File: src/rtl/sig_splice_pkg.sv
// Shared types and helpers for the sig_splice lane splicer.
// Map entries are sized for the default lane geometry.
package sig_splice_pkg;

   typedef enum logic [1:0] {
      RUN,
      DRAIN,
      APPLY
   } state_t;

   localparam int MAP_SEL_W  = 3;
   localparam int MAP_LANE_W = 4;

   typedef struct packed {
      logic [MAP_SEL_W-1:0]  sel;
      logic [MAP_LANE_W-1:0] cnst;
   } map_ent_t;

   function automatic int lanes(
      input int ch,
      input int ch_w,
      input int lane_w
   );
      return (ch * ch_w) / lane_w;
   endfunction

endpackage

File: src/rtl/sig_splice_lane_mux.sv
// One output lane: an input lane picked by sel, or the constant
// when sel is out of the input lane range.
module sig_splice_lane_mux
   import sig_splice_pkg::*;
#(
   parameter int L_IN   = 4,
   parameter int LANE_W = 4,
   parameter int SEL_W  = 3
) (
   input  logic [L_IN*LANE_W-1:0] in_data,
   input  logic [SEL_W-1:0]       sel,
   input  logic [LANE_W-1:0]      cnst,
   output logic [LANE_W-1:0]      lane
);

   always_comb begin
      lane = cnst;
      for (int i = 0; i < L_IN; i++) begin
         if (sel == SEL_W'(i)) begin
            lane = in_data[i*LANE_W +: LANE_W];
         end
      end
   end

endmodule

File: src/rtl/sig_splice_pipe.sv
// Registered, handshaked lane splicer with a shadowed runtime map.
// Optional per-channel parity output: define SIG_SPLICE_PARITY_EN.
module sig_splice_pipe
   import sig_splice_pkg::*;
#(
   parameter  int NUM_CH = 2,
   parameter  int OUT_CH = 2,
   parameter  int CH_W   = 8,
   parameter  int LANE_W = 4,
   localparam int L_IN   = lanes(NUM_CH, CH_W, LANE_W),
   localparam int L_OUT  = lanes(OUT_CH, CH_W, LANE_W),
   localparam int SEL_W  = $clog2(L_IN + 1),
   localparam int LN_W   = $clog2(L_OUT)
) (
   input  logic                   clk,
   input  logic                   rst_n,
   input  logic                   in_valid,
   output logic                   in_ready,
   input  logic [NUM_CH*CH_W-1:0] in_data,
   output logic                   out_valid,
   input  logic                   out_ready,
   output logic [OUT_CH*CH_W-1:0] out_data,
   input  logic                   cfg_we,
   input  logic [LN_W-1:0]        cfg_lane,
   input  logic [SEL_W-1:0]       cfg_sel,
   input  logic [LANE_W-1:0]      cfg_const,
   input  logic                   cfg_commit,
   output logic                   cfg_busy,
`ifdef SIG_SPLICE_PARITY_EN
   output logic [OUT_CH-1:0]      out_par,
`endif
   output logic [15:0]            beat_cnt
);

   state_t                 state;
   map_ent_t               shadow [L_OUT];
   map_ent_t               active [L_OUT];
   logic [OUT_CH*CH_W-1:0] spliced;
   logic                   accept;

   function automatic map_ent_t ident(input int k);
      map_ent_t e;
      e.sel  = MAP_SEL_W'(k % L_IN);
      e.cnst = '0;
      return e;
   endfunction

   assign in_ready = (state == RUN) && (!out_valid || out_ready);
   assign accept   = in_valid && in_ready;
   assign cfg_busy = (state != RUN);

   for (genvar k = 0; k < L_OUT; k++) begin : g_lane
      sig_splice_lane_mux #(
         .L_IN  (L_IN),
         .LANE_W(LANE_W),
         .SEL_W (SEL_W)
      ) u_mux (
         .in_data(in_data),
         .sel    (SEL_W'(active[k].sel)),
         .cnst   (LANE_W'(active[k].cnst)),
         .lane   (spliced[k*LANE_W +: LANE_W])
      );
   end

   // Active map only moves in APPLY, when no beat is held.
   always_ff @(posedge clk or negedge rst_n) begin
      if (!rst_n) begin
         state <= RUN;
         for (int k = 0; k < L_OUT; k++) begin
            shadow[k] <= ident(k);
            active[k] <= ident(k);
         end
      end else begin
         for (int k = 0; k < L_OUT; k++) begin
            if (cfg_we && (cfg_lane == LN_W'(k))) begin
               shadow[k].sel  <= MAP_SEL_W'(cfg_sel);
               shadow[k].cnst <= MAP_LANE_W'(cfg_const);
            end
         end
         unique case (state)
            RUN: begin
               if (cfg_commit) state <= DRAIN;
            end
            DRAIN: begin
               if (!out_valid || out_ready) state <= APPLY;
            end
            APPLY: begin
               active <= shadow;
               state  <= RUN;
            end
            default: state <= RUN;
         endcase
      end
   end

   always_ff @(posedge clk or negedge rst_n) begin
      if (!rst_n) begin
         out_valid <= 1'b0;
         out_data  <= '0;
         beat_cnt  <= '0;
      end else begin
         if (accept) begin
            out_valid <= 1'b1;
            out_data  <= spliced;
         end else if (out_ready) begin
            out_valid <= 1'b0;
         end
         if (out_valid && out_ready) begin
            beat_cnt <= beat_cnt + 16'd1;
         end
      end
   end

`ifdef SIG_SPLICE_PARITY_EN
   always_ff @(posedge clk or negedge rst_n) begin
      if (!rst_n) begin
         out_par <= '0;
      end else if (accept) begin
         for (int c = 0; c < OUT_CH; c++) begin
            out_par[c] <= ^spliced[c*CH_W +: CH_W];
         end
      end
   end
`endif

endmodule

File: config.mk
export PLATFORM = asap7
export DESIGN_NAME = sig_splice_pipe
export DESIGN_NICKNAME = d
export VERILOG_FILES = /design/src/rtl/sig_splice_pkg.sv /design/src/rtl/sig_splice_lane_mux.sv /design/src/rtl/sig_splice_pipe.sv
export SDC_FILE = /design/constraint.sdc
export NUM_CORES = 1
export LEC_CHECK = 0
export BUFFER_PORTS_ARGS = -buffer_cell BUFx2_ASAP7_75t_R
export CORE_MARGIN = 3
export CORE_UTILIZATION = 55
export CORNER = WC
export CTS_CLUSTER_DIAMETER = 50
export CTS_CLUSTER_SIZE = 25
export DETAILED_ROUTE_END_ITERATION = 10
export MAX_ROUTING_LAYER = M5
export PLACE_DENSITY = 0.81
export SYNTH_ARGS = -nofsm -noshare
export SYNTH_HDL_FRONTEND = slang
export SYNTH_SLANG_ARGS = --single-unit
File: constraint.sdc
# times in ps, capacitances in fF
create_clock -name clk -period 1300 [get_ports clk]
set_clock_uncertainty 5 [all_clocks]
set_input_delay 195 -clock clk [delete_from_list [all_inputs] [get_ports clk]]
set_output_delay 195 -clock clk [all_outputs]
set_load 5 [all_outputs]
## After elaboration in Yosys (flattened, before gate mapping)

Cells that the tools add are included.

| operators by class | value |
|---|---|
| add/sub/neg operators | 1 |
| equal/unequal tests | 19 |
| muxes and demuxes | 21 |
| reduce and logical (&&, ||, !) cells | 18 |

Operators by type and width:

| operator | count |
|---|---|
| 4-bit two-way mux | 16 |
| 3-bit by 2-bit equality test with 1-bit output, second input constant | 8 |
| 16-bit by 1-bit adder with 16-bit output, second input constant | 1 |
| 3-bit by 1-bit equality test with 1-bit output, second input constant | 4 |
| 3-bit logical NOT | 4 |
| 1-bit logical AND | 7 |
| 2-bit equality test, second input constant | 3 |
| 2-bit by 1-bit equality test with 1-bit output, second input constant | 2 |
| 2-bit logical NOT | 2 |
| 2-bit two-way mux | 2 |
| 2-bit != test, second input constant | 2 |
| 2-bit one-hot mux with 2 select lines | 1 |
| 2-bit nonzero test | 2 |
| 1-bit two-way mux | 2 |
| 2-bit AND reduction | 1 |
| 1-bit logical NOT | 1 |
| 1-bit logical OR | 1 |

| storage, ports and cells | value |
|---|---|
| register bits after elaboration | 91 |
| logic and storage cells | 79 |

## Logic depth before layout (Yosys ltp)

Gate-level depths: netlist (run 1).

| depth | value |
|---|---|
| depth in word-level cells | 5 |
| gate-level depth with buffers | 7 |
| depth with buffers taken out | 5 |

## Modules after synthesis

A second synthesis (run 1) with hierarchy kept.

| unflattened totals | value |
|---|---|
| cells, all modules | 467 |
| area, all modules | 67.578 um^2 |

Modules (own cells, without submodules):

| module | times used | cells each | area an instance (um^2) |
|---|---|---|---|
| sig_splice_pipe | 1 | 371 | 57.897 |
| sig_splice_lane_mux | 4 | 24 | 2.420 |

## Least setup slack after synthesis (run 1)

OpenSTA, ideal clock, no wires.

| path | value |
|---|---|
| path type | input port to flip-flop |
| start point | input port out_ready |
| end point | register out_data[0] |
| library setup time | 40.5 ps |
| arrival | 494.7 ps |
| data required time | 1,254.5 ps |
| setup slack | 759.8 ps |
| cell stages on the path | 7 |
| cells stage by stage | OR2x4 AND3x1 BUFx2 AND2x2 BUFx3 BUFx2 OAI22x1 |

| between the ends | value |
|---|---|
| cells in the longest elaborated chain, start to end | 3 |

RTL lines:

| item | RTL line | source |
|---|---|---|
| from (decl) | sig_splice_pipe.sv:21 | `input logic out_ready,` |
| 1-bit logical OR | sig_splice_pipe.sv:48 | `assign in_ready = (state == RUN) && (!out_valid \|\| out_ready);` |
| 1-bit logical AND | sig_splice_pipe.sv:48 |  |
| named net in_ready | sig_splice_pipe.sv:18 | `output logic in_ready,` |
| 1-bit logical AND | sig_splice_pipe.sv:49 | `assign accept = in_valid && in_ready;` |
| to (signal assigned) | sig_splice_pipe.sv:104 | `out_data <= spliced;` |
| to (decl) | sig_splice_pipe.sv:22 | `output logic [OUT_CH*CH_W-1:0] out_data,` |

The timed path passes the listed nets, and every way through them passes these cells.
A chain may end at the register's enable or synchronous reset.

## Final worst setup path (run 1)

| path | value |
|---|---|
| start point | register state[0] |
| end point | output port cfg_busy |

| between the ends | value |
|---|---|
| cells in the longest elaborated chain, start to end | 1 |

RTL lines:

| item | RTL line | source |
|---|---|---|
| from (decl) | sig_splice_pipe.sv:35 | `state_t state;` |
| from (signal assigned) | sig_splice_pipe.sv:68 | `state <= RUN;` |
| from (signal assigned) | sig_splice_pipe.sv:82 | `if (cfg_commit) state <= DRAIN;` |
| from (signal assigned) | sig_splice_pipe.sv:85 | `if (!out_valid \|\| out_ready) state <= APPLY;` |
| 2-bit nonzero test | sig_splice_pipe.sv:50 | `assign cfg_busy = (state != RUN);` |
| to (decl) | sig_splice_pipe.sv:28 | `output logic cfg_busy,` |

No other way between the ends.

==> results of run 1 <==
-- routing by layer --
layer  wire (um)  share of wire [%]  vias up  GRT usage, %
M1             -                  -     1746             -
M3           639                 48      265          10.3
M5            45                3.4        0          1.74
M2           497                 38     2525          12.5
M6             0                  0        0             -
M7             0                  0        -             -
M4           141                 11       48          2.29
-- worst min path at each step --
stage                                   end  slack (ps)  depth (start not counted)
finish              out_data[8]$_DFFE_PN0P_          77                          1
global route        out_data[3]$_DFFE_PN0P_          81                          1
global placement    out_data[3]$_DFFE_PN0P_          77                          1
floorplan           out_data[3]$_DFFE_PN0P_          74                          1
detailed placement  out_data[9]$_DFFE_PN0P_          79                          1
CTS                 out_data[9]$_DFFE_PN0P_          78                          1
-- cell families after synthesis --
group           after synthesis  synth area share, %
flops                        91                 50.8
other cells                   1               0.0644
simple gates                143                 18.7
xor+xnor                     10                 2.42
compound gates              137                 21.5
buf+inv                      83                 6.54
-- state kept, by name, indices dropped and copies added (netlist names) --
| register | flops |
|---|---|
| active | 28 |
| beat_cnt | 16 |
| out_data | 16 |
| out_valid | 1 |
| shadow | 28 |
| state | 2 |
-- layout by cell type, fill, tap and decap left out, types with 2 or more instances in the layout --
cell type / instances
NAND2x1: 22
AND2x2: 20
OR4x1: 6
AOI21x1: 30
NOR2x1: 38
BUFx8: 2
OR3x1: 10
OA211x2: 23
OR2x4: 2
OR2x2: 3
INVx1: 58
AND3x1: 40
INVx4: 2
OAI21x1: 13
AO22x1: 2
BUFx2: 68
OAI22x1: 9
XNOR2x2: 7
AO21x1: 56
XNOR2x1: 3
BUFx4: 10
TIEHIx1: 91
DFFASRHQNx1: 91
OA21x2: 3
-- final cells by class --
class | count | area share, %
sequential | 91 | 43.6
multi-input combinational | 290 | 36.6
timing repair buffer | 69 | 6.40
tie | 91 | 5.03
inverter | 58 | 3.21
tap | 80 | 2.95
clock buffer | 12 | 1.86
clock inverter | 3 | 0.313
-- power by group through the flow --
| stage | Combinational [mW] | Sequential, mW | Clock (mW) |
|---|---|---|---|
| floorplan | 0.130 | 0.114 | 0 |
| global placement | 0.140 | 0.125 | 0 |
| detailed placement | 0.142 | 0.126 | 0 |
| CTS | 0.142 | 0.124 | 0.0385 |
| global route | 0.150 | 0.126 | 0.0405 |
| finish | 0.141 | 0.124 | 0.0381 |
-- worst register-to-register path: stages, from the launching register on --
cell,delay (ps)
DFFASRHQNx1,107
OR2x2,49
OR5x1,109
OR4x2,98
OR4x1,73
XNOR2x1,23
-- metrics by stage --
| step | hold WS (ps) | setup slack [ps] | cells | instance area [sq um] | utilization [%] |
|---|---|---|---|---|---|
| floorplan | 74.0 | 760 | 555 | 71.9 | - |
| global placement | 77.4 | 729 | 679 | 77.4 | 64.7 |
| global route | 81.1 | 697 | 694 | 79.1 | 66.2 |
| detailed placement | 78.6 | 720 | 679 | 77.4 | 64.7 |
| CTS | 77.8 | 711 | 694 | 79.1 | 66.2 |
| finish | 77.2 | 714 | 694 | 79.1 | 66.2 |
==> metrics.yaml, run 1 <==
sta:
  post-route-min-period_ps: 586
  period_share_pct: 45.1
  setup-violations-final: 0
  slew_headroom_pct: 29.5
  finalSetupTns_ps: 0
  hold_violations: 0
  rsz0062_at_grt: "no"
  slew_viol_final: 0
  tightest_slew_ps: 225
  fmax_ghz: 1.71
floorplan:
  start_util_pct: 56.9
  core_area_sq_um: 120
  io_pins: 66
  die_h_um: 17.1
  die_x_um: 17.1
  rows: 40
  dieArea_sq_um: 293
clocking:
  cts.path.max_buffers: 2
  clock_latency_ps: 95
  cts_sinks: 91
  clock-root-buffer: "BUFx4"
  postCtsHoldBufs: 0
  cts_tree: "done"
  path_clk_slew_ps: 39
  cts_made_buffers: 9
  cts_setup_buffers: 0
  cts_resized: 0
  ctsHtreeMaxLevel: 3
logic_synthesis:
  synth-async-reset-ratio_pct: 100
  netlist_top_cells_count: "91 x DFFASRHQNx1, 58 x INVx1, 56 x AO21x1, 40 x AND3x1, 38 x NOR2x1"
  synth_top_area_share_pct: 50.8
  synth-main-ff-cell: "DFFASRHQNx1"
  yosysTopAreaCell: "DFFASRHQNx1"
  yosysMostFrequentCell: "DFFASRHQNx1"
  yosys_warnings: 1
  netlist_area_sq_um: 68.0
  avgSynthCellArea_sq_um: 0.146
  synth_seq_cells: 91
  synth_area_leaders: "DFFASRHQNx1 51%, AO21x1 7.2%, AND3x1 5.1%"
  synth.distinct_cells: 26
  netlist_instances: 465
  synth-seq-area-share_pct: 50.8
setup_path:
  crit_cells: 3
  slowest_delay_ps: 119
  slowest_stage: "DFFASRHQNx1"
  path_delay_family: "buffers and inverters"
  critPathLaunch: "state[0]$_DFFE_PN0P_"
  critPathCaptureType: "primary output"
  crit_path_frequent_cell: "BUFx2"
  crit_arrival_ps: 386
  path_cells: "BUFx2 -> NAND2x1 -> BUFx2"
  cp_max_fo: 31
  cp-start-kind: "flop"
  worst_ep_required_time_ps: 1100
  r2r-start: "out_valid$_DFFE_PN0P_"
  critPathCapture: "cfg_busy"
  critPathBufInv: 2
  r2r_end: "beat_cnt[13]$_DFFE_PN0P_"
  crit_type: "flop to primary output"
  r2r_cells: 5
  r2r_slack_ps: 806
drt:
  wire_per_inst_um: 1.90
  wirelength_um: 1320
  num_vias: 4584
  dr.pass1.iters: 4
  antenna_left: 0
  drc: 0
  dr.first_iter.drc_count: 137
  via_per_inst: 6.61
placement:
  port_buffers: 65
  place.gp.congestion: 0.594
  dpl.hpwl_um: 1060
run_status:
  status: "finished clean"
pwr:
  internal_power_mw: 0.179
  p_sw_mw: 0.124
  clockPowerShare_pct: 12.5
  ir_worst_vdd_mv: 2.49
  combPwrFrac_pct: 46.6
  total_power_mw: 0.304
  p_seq_share_pct: 40.9
  switching_share_pct: 40.9
  leakagePower_nw: 652
  p_per_area_nw_per_um2: 3840
finish:
  n_fill_cell: 654
  nets: 641
  seq_area_sq_um: 34.5
  multi_input_area_sq_um: 29.0
  areaGrowthSynthToFinish_pct: 16.4
  layout-drive-gt1-share_pct: 23.5
  antenna_cells: 0
job:
  cap_viol_max_count: 0
grt:
  overflow: 0
  grt_pass1_wl_um: 2140
  grt_use_total_pct: 7.13
  grt_pass1_vias: 4167
  grt_max_degree: 60
hold_path:
  min_from: "out_data[8]$_DFFE_PN0P_"
  hp-class: "flop to flop"
No activity file was read; power rests on OpenSTA's default activity.
==> inputs of run 2 (changes only) <==
Settings changed: CORE_UTILIZATION 55 to 53.
Clock period 1300 ps to 497 ps, I/O delays scaled along.
==> run 2 against run 1 <==
Effect of this change: power rose to 2.6 times the previous value; hold slack got worse by 71 ps; design area rose by 0.90%; critical endpoint is now beat_cnt[7]$_DFFE_PN0P_; highest routed layer unchanged; wire length rose by 0.53%.
==> metrics.yaml, run 2 (same netlist as run 1, synthesis figures left out) <==
run_status:
  status: "finished clean"  # unchanged
grt:
  grt_use_total_pct: 7.08  # was 7.13%
  grt_pass1_wl_um: 2140  # about the same
  grt_pass1_vias: 4168  # was 4167
  overflow: 0  # unchanged
  grt_max_degree: 62  # was 60
sta:
  period_share_pct: 90.4
  post-route-min-period_ps: 449
  finalSetupTns_ps: 0  # unchanged
  slew_headroom_pct: 30.3  # was 29.5%
  hold_violations: 0  # unchanged
  rsz0062_at_grt: "no"  # unchanged
  tightest_slew_ps: 223  # was 225 ps
  setup-violations-final: 0  # unchanged
  fmax_ghz: 2.23
  slew_viol_final: 0  # unchanged
floorplan:
  core_area_sq_um: 125  # was 120 sq um
  die_x_um: 17.3  # was 17.1 um
  rows: 41  # was 40
  dieArea_sq_um: 300  # was 293 sq um
  die_h_um: 17.3  # was 17.1 um
  io_pins: 66  # unchanged
  start_util_pct: 54.4  # was 56.9%
placement:
  dpl.hpwl_um: 1080  # was 1060 um
  place.gp.congestion: 0.604  # was 0.594
  port_buffers: 65  # unchanged
clocking:
  cts_setup_buffers: 0  # unchanged
  cts_made_buffers: 9  # unchanged
  cts_tree: "done"  # unchanged
  ctsHtreeMaxLevel: 3  # unchanged
  clock_latency_ps: 96  # was 95 ps
  clock-root-buffer: "BUFx4"  # unchanged
  cts_resized: 0  # unchanged
  path_clk_slew_ps: 43  # was 39 ps
  cts.path.max_buffers: 2  # unchanged
  postCtsHoldBufs: 0  # unchanged
  cts_sinks: 91  # unchanged
setup_path:
  crit_type: "flop to flop"  # was flop to primary output
  crit_arrival_ps: 515  # was 386 ps
  worst_ep_required_time_ps: 563  # was 1100 ps
  cp-start-kind: "flop"  # unchanged
  cp_max_fo: 6  # was 31
  critPathCaptureType: "flop"  # was primary output
finish:
  final_cell_mix: "91 x DFFASRHQNx1, 91 x TIEHIx1, 72 x BUFx2"  # was 91 x DFFASRHQNx1, 91 x TIEHIx1, 68 x BUFx2
  layout-drive-gt1-share_pct: 24.3  # was 23.5%
  nets: 647  # was 641
  antenna_cells: 0  # unchanged
  areaGrowthSynthToFinish_pct: 17.4  # was 16.4%
  n_fill_cell: 641  # was 654
  top_regs: "active: 28 flops, shadow: 28 flops"  # unchanged
drt:
  via_per_inst: 6.46  # was 6.61
  num_vias: 4539  # was 4584
  antenna_left: 0  # unchanged
  dr.first_iter.drc_count: 135  # was 137
  dr.pass1.iters: 4  # unchanged
  drc: 0  # unchanged
  wirelength_um: 1330  # was 1320 um
  wire_per_inst_um: 1.89  # was 1.90 um
pwr:
  ir_worst_vdd_mv: 6.01  # was 2.49 mV
  p_per_area_nw_per_um2: 9910  # was 3840 nW/um^2
  total_power_mw: 0.791  # was 0.304 mW
  leakagePower_nw: 659  # was 652 nW
job:
  cap_viol_max_count: 0  # unchanged
hold_path:
  hp-class: "primary input to flop"  # was flop to flop
run 2: area by class of cell:
class	count	area (sq um)	share of cell area [%]
inverter	58	2.54	3.18
clock buffer	11	1.17	1.46
sequential	91	34.5	43.2
timing repair buffer	75	5.63	7.05
clock inverter	5	0.642	0.804
tie	91	3.98	4.99
multi-input combinational	290	29.0	36.3
tap	82	2.39	3.00
run 2: path summary, 6_finish.rpt:
path | start | end | slack [ps] | cells past startpoint
max | out_valid$_DFFE_PN0P_ | beat_cnt[7]$_DFFE_PN0P_ | 48 | 6
min | cfg_const[3] | shadow[3]$_DFFE_PN0P_ | 6 | 2
max reg2reg | out_valid$_DFFE_PN0P_ | beat_cnt[7]$_DFFE_PN0P_ | 48 | 6
min reg2reg | out_data[3]$_DFFE_PN0P_ | out_data[3]$_DFFE_PN0P_ | 77 | 1
max in group asynchronous | rst_n | out_data[10]$_DFFE_PN0P_ | 298 | 2
min in group asynchronous | rst_n | out_data[12]$_DFFE_PN0P_ | 7 | 1
run 2: through the flow:
step	cell area, sq um	cells	utilization [%]	worst slack (ps)	hold slack [ps]
global placement	77.9	686	62.4	58.7	77.5
floorplan	71.9	555	-	33.9	26.7
CTS	79.8	702	63.8	42.6	2.72
global route	79.8	703	63.9	29.4	0.333
finish	79.8	703	63.9	47.8	5.73
detailed placement	77.9	686	62.4	51.8	78.3
run 2: layer usage:
layer  GRT usage (%)  routed length [um]  vias up
M4              2.10                 131       50
M5              1.81                  52        0
M7                 -                   0        -
M1                 -                   -     1759
M2              11.8                 501     2489
M3              10.8                 643      241
M6                 -                   0        0
run 2: critical path: stages, from the launching register on:
cell and delay (ps):
DFFASRHQNx1 104, OR2x2 47, OR5x1 79, BUFx2 47, OR3x1 59, OR2x2 42
XNOR2x2 43
run 2: where the power goes:
part	internal [mW]	total (mW)	switching [mW]	leakage (nW)
logic	0.173	0.381	0.208	410
clock network	0.0366	0.0937	0.0571	25.9
registers	0.252	0.316	0.0640	223
total	0.462	0.791	0.329	659
==> inputs of run 3 (changes only) <==
Settings changed: ABC_AREA from default to 1.
==> run 3 against run 2 <==
Effect of this change: sequential share of layout area fell by 2.6 points; non-clock buffer count fell by 1; power rose by 5.7%; critical endpoint is now in_ready; synthesized cell count rose by 12%; hold slack improved by 2.4 ps; register-to-register slack improved by 40 ps; largest cell class unchanged; first-iteration DRC count fell by 30%; cell count rose by 9.7%; via count rose by 9.4%.
==> metrics.yaml, run 3 <==
drt:
  wl_m2_um: 562  # was 501 um
  wl_m3_um: 725  # was 643 um
  top_layer: "M5"  # unchanged
  antenna_left: 0  # unchanged
  via_per_inst: 6.44  # was 6.46
  dr.pass1.iters: 2  # was 4
  dr.first_iter.drc_count: 95  # was 135
  num_vias: 4964  # was 4539
  wirelength_um: 1460  # was 1330 um
  drc: 0  # unchanged
  detailroute.wirelength.m4_um: 126  # was 131 um
  wire_per_inst_um: 1.90  # was 1.89 um
finish:
  top_regs: "active: 28 flops, shadow: 28 flops"  # unchanged
  stdcell_count: 771  # was 703
  n_fill_cell: 688  # was 641
  antenna_cells: 0  # unchanged
  areaGrowthSynthToFinish_pct: 16.9  # was 17.4%
  nets: 714  # was 647
  final_cell_mix: "91 x DFFASRHQNx1, 91 x TIEHIx1, 83 x INVx1"  # was 91 x DFFASRHQNx1, 91 x TIEHIx1, 72 x BUFx2
  layout-drive-gt1-share_pct: 22.6  # was 24.3%
setup_path:
  worst_ep_required_time_ps: 417  # was 563 ps
  critPathCaptureType: "primary output"  # was flop
  r2r_slack_ps: 88  # was 48 ps
  critPathLaunch: "state[0]$_DFFE_PN0P_"  # was out_valid$_DFFE_PN0P_
  cp-start-kind: "flop"  # unchanged
  cp_max_fo: 6  # unchanged
  crit_arrival_ps: 351  # was 515 ps
  crit_type: "flop to primary output"  # was flop to flop
  slowest_delay_ps: 136  # was 104 ps
  slowest_stage: "DFFASRHQNx1"  # unchanged
  r2r-start: "state[0]$_DFFE_PN0P_"  # was out_valid$_DFFE_PN0P_
  path_cells: "NAND2x2 -> NOR2x2 -> BUFx2"  # was OR2x2 -> OR5x1 -> BUFx2 -> OR3x1 -> OR2x2 -> XNOR2x2
hold_path:
  min_from: "cfg_const[3]"  # unchanged
  hp-class: "primary input to flop"  # unchanged
logic_synthesis:
  avgSynthCellArea_sq_um: 0.139  # was 0.146 sq um
  synth_area_leaders: "DFFASRHQNx1 48%, AO21x1 8.9%, NOR2x1 7.4%"  # was DFFASRHQNx1 51%, AO21x1 7.2%, AND3x1 5.1%
  netlist_instances: 523  # was 465
  yosysMostFrequentCell: "DFFASRHQNx1"  # unchanged
  synth_seq_cells: 91  # unchanged
  netlist_top_cells_count: "91 x DFFASRHQNx1, 83 x INVx1, 74 x AO21x1, 61 x NOR2x1, 46 x NAND2x1"  # was 91 x DFFASRHQNx1, 58 x INVx1, 56 x AO21x1, 40 x AND3x1, 38 x NOR2x1
  synth-seq-area-share_pct: 47.5  # was 50.8%
  synth_top_area_share_pct: 47.5  # was 50.8%
  yosysTopAreaCell: "DFFASRHQNx1"  # unchanged
  synth-main-ff-cell: "DFFASRHQNx1"  # unchanged
  netlist_area_sq_um: 72.6  # was 68.0 sq um
  synth.distinct_cells: 26  # unchanged
  yosys_warnings: 1  # unchanged
  synth-async-reset-ratio_pct: 100  # unchanged
sta:
  post-route-min-period_ps: 430  # was 449 ps
  rsz0062_at_grt: "no"  # unchanged
  slew_headroom_pct: 25.8  # was 30.3%
  finalSetupTns_ps: 0  # unchanged
  period_share_pct: 86.6  # was 90.4%
  fmax_ghz: 2.32  # was 2.23 GHz
  holdWs_ps: 8.16  # was 5.73 ps
  hold_violations: 0  # unchanged
  slew_viol_final: 0  # unchanged
  setup-violations-final: 0  # unchanged
  tightest_slew_ps: 238  # was 223 ps
clocking:
  cts_sinks: 91  # unchanged
  cts_made_buffers: 9  # unchanged
  cts_tree: "done"  # unchanged
  clock-root-buffer: "BUFx4"  # unchanged
  path_clk_slew_ps: 38  # was 43 ps
  cts_setup_buffers: 0  # unchanged
  cts.path.max_buffers: 2  # unchanged
  ctsHtreeMaxLevel: 3  # unchanged
  clock_latency_ps: 94  # was 96 ps
grt:
  grt_max_degree: 59  # was 62
  grt_pass1_wl_um: 2320  # was 2140 um
  grt_pass1_vias: 4570  # was 4168
  grt_use_total_pct: 7.41  # was 7.08%
  overflow: 0  # unchanged
placement:
  dpl.hpwl_um: 1190  # was 1080 um
  dp.cells: 754  # was 686
  place.gp.congestion: 0.604  # about the same
  port_buffers: 65  # unchanged
floorplan:
  io_pins: 66  # unchanged
  rows: 42  # was 41
  core_area_sq_um: 132  # was 125 sq um
  dieArea_sq_um: 313  # was 300 sq um
  die_x_um: 17.7  # was 17.3 um
  start_util_pct: 54.9  # was 54.4%
  die_h_um: 17.7  # was 17.3 um
pwr:
  p_per_area_nw_per_um2: 9850  # was 9910 nW/um^2
  leakagePower_nw: 752  # was 659 nW
  total_power_mw: 0.836  # was 0.791 mW
  ir_worst_vdd_mv: 3.62  # was 6.01 mV
run_status:
  status: "finished clean"  # unchanged
job:
  cap_viol_max_count: 0  # unchanged
run 3: changes by cell type after synthesis, sizes merged, moves of 15 or more:
cell and delta:
OAI21 +18, NAND2 +26, AO21 +18, INV +30, AND3 -21, OA21 +23
OA211 -15, NOR2 +26
run 3: repair_timing:
action / in CTS / in global routing
gates resized for setup: 0 / 0
hold endpoints to repair: 1 / 1
hold buffers: 1 / 1
run 3: layout make-up:
type	instances	area, sq um	area share (%)
Sequential cell	91	34.5	40.7
Clock inverter	1	0.0729	0.0859
Multi-Input combinational cell	328	32.7	38.6
Tie cell	91	3.98	4.69
Clock buffer	14	1.62	1.91
Timing Repair Buffer	74	5.58	6.58
Tap cell	84	2.45	2.89
Inverter	88	3.92	4.62
run 3: worst max-delay path: cells and delay by family (launching register included):
kind	cells	cell delay [ps]
simple gates	2	71
buf+inv	1	47
flops	1	136
run 3: routing by layer:
layer	global-route usage, %	vias up
M7	-	-
M6	-	0
M5	1.91	0
M4	1.96	49
M3	11.2	250
M2	12.6	2764
M1	-	1901
run 3: cells by family after synthesis:
family | share of synthesized area [%]
compound gates | 22.7
other cells | 0.0603
flops | 47.5
xor+xnor | 2.43
simple gates | 20.0
buf+inv | 7.29
run 3: path summary, 6_finish.rpt:
path                                            endpoint  depth (start not counted)
worst max-delay path                            in_ready                          3
worst min-delay path              shadow[24]$_DFFE_PN0P_                          2
worst max register to register  out_data[14]$_DFFE_PN0P_                          5
worst min register to register    active[15]$_DFFE_PN0P_                          1
max in group asynchronous        out_data[7]$_DFFE_PN0P_                          2
min in group asynchronous          active[2]$_DFFE_PN0P_                          1
run 3: where the power goes:
group	total, mW	internal [mW]	switching (mW)
logic	0.454	0.190	0.264
clock network	0.0993	0.0463	0.0529
registers	0.282	0.239	0.0429
run 3: per-stage QoR:
stage          area (sq um)  util, %  setup slack, ps
6_report               84.9     64.2             66.8
2_1_floorplan          76.5        -              105
5_1_grt                84.9     64.2             50.7
3_3_place_gp           83.0     62.8              102
3_5_place_dp           83.0     62.8             92.4
4_1_cts                84.8     64.1             62.4
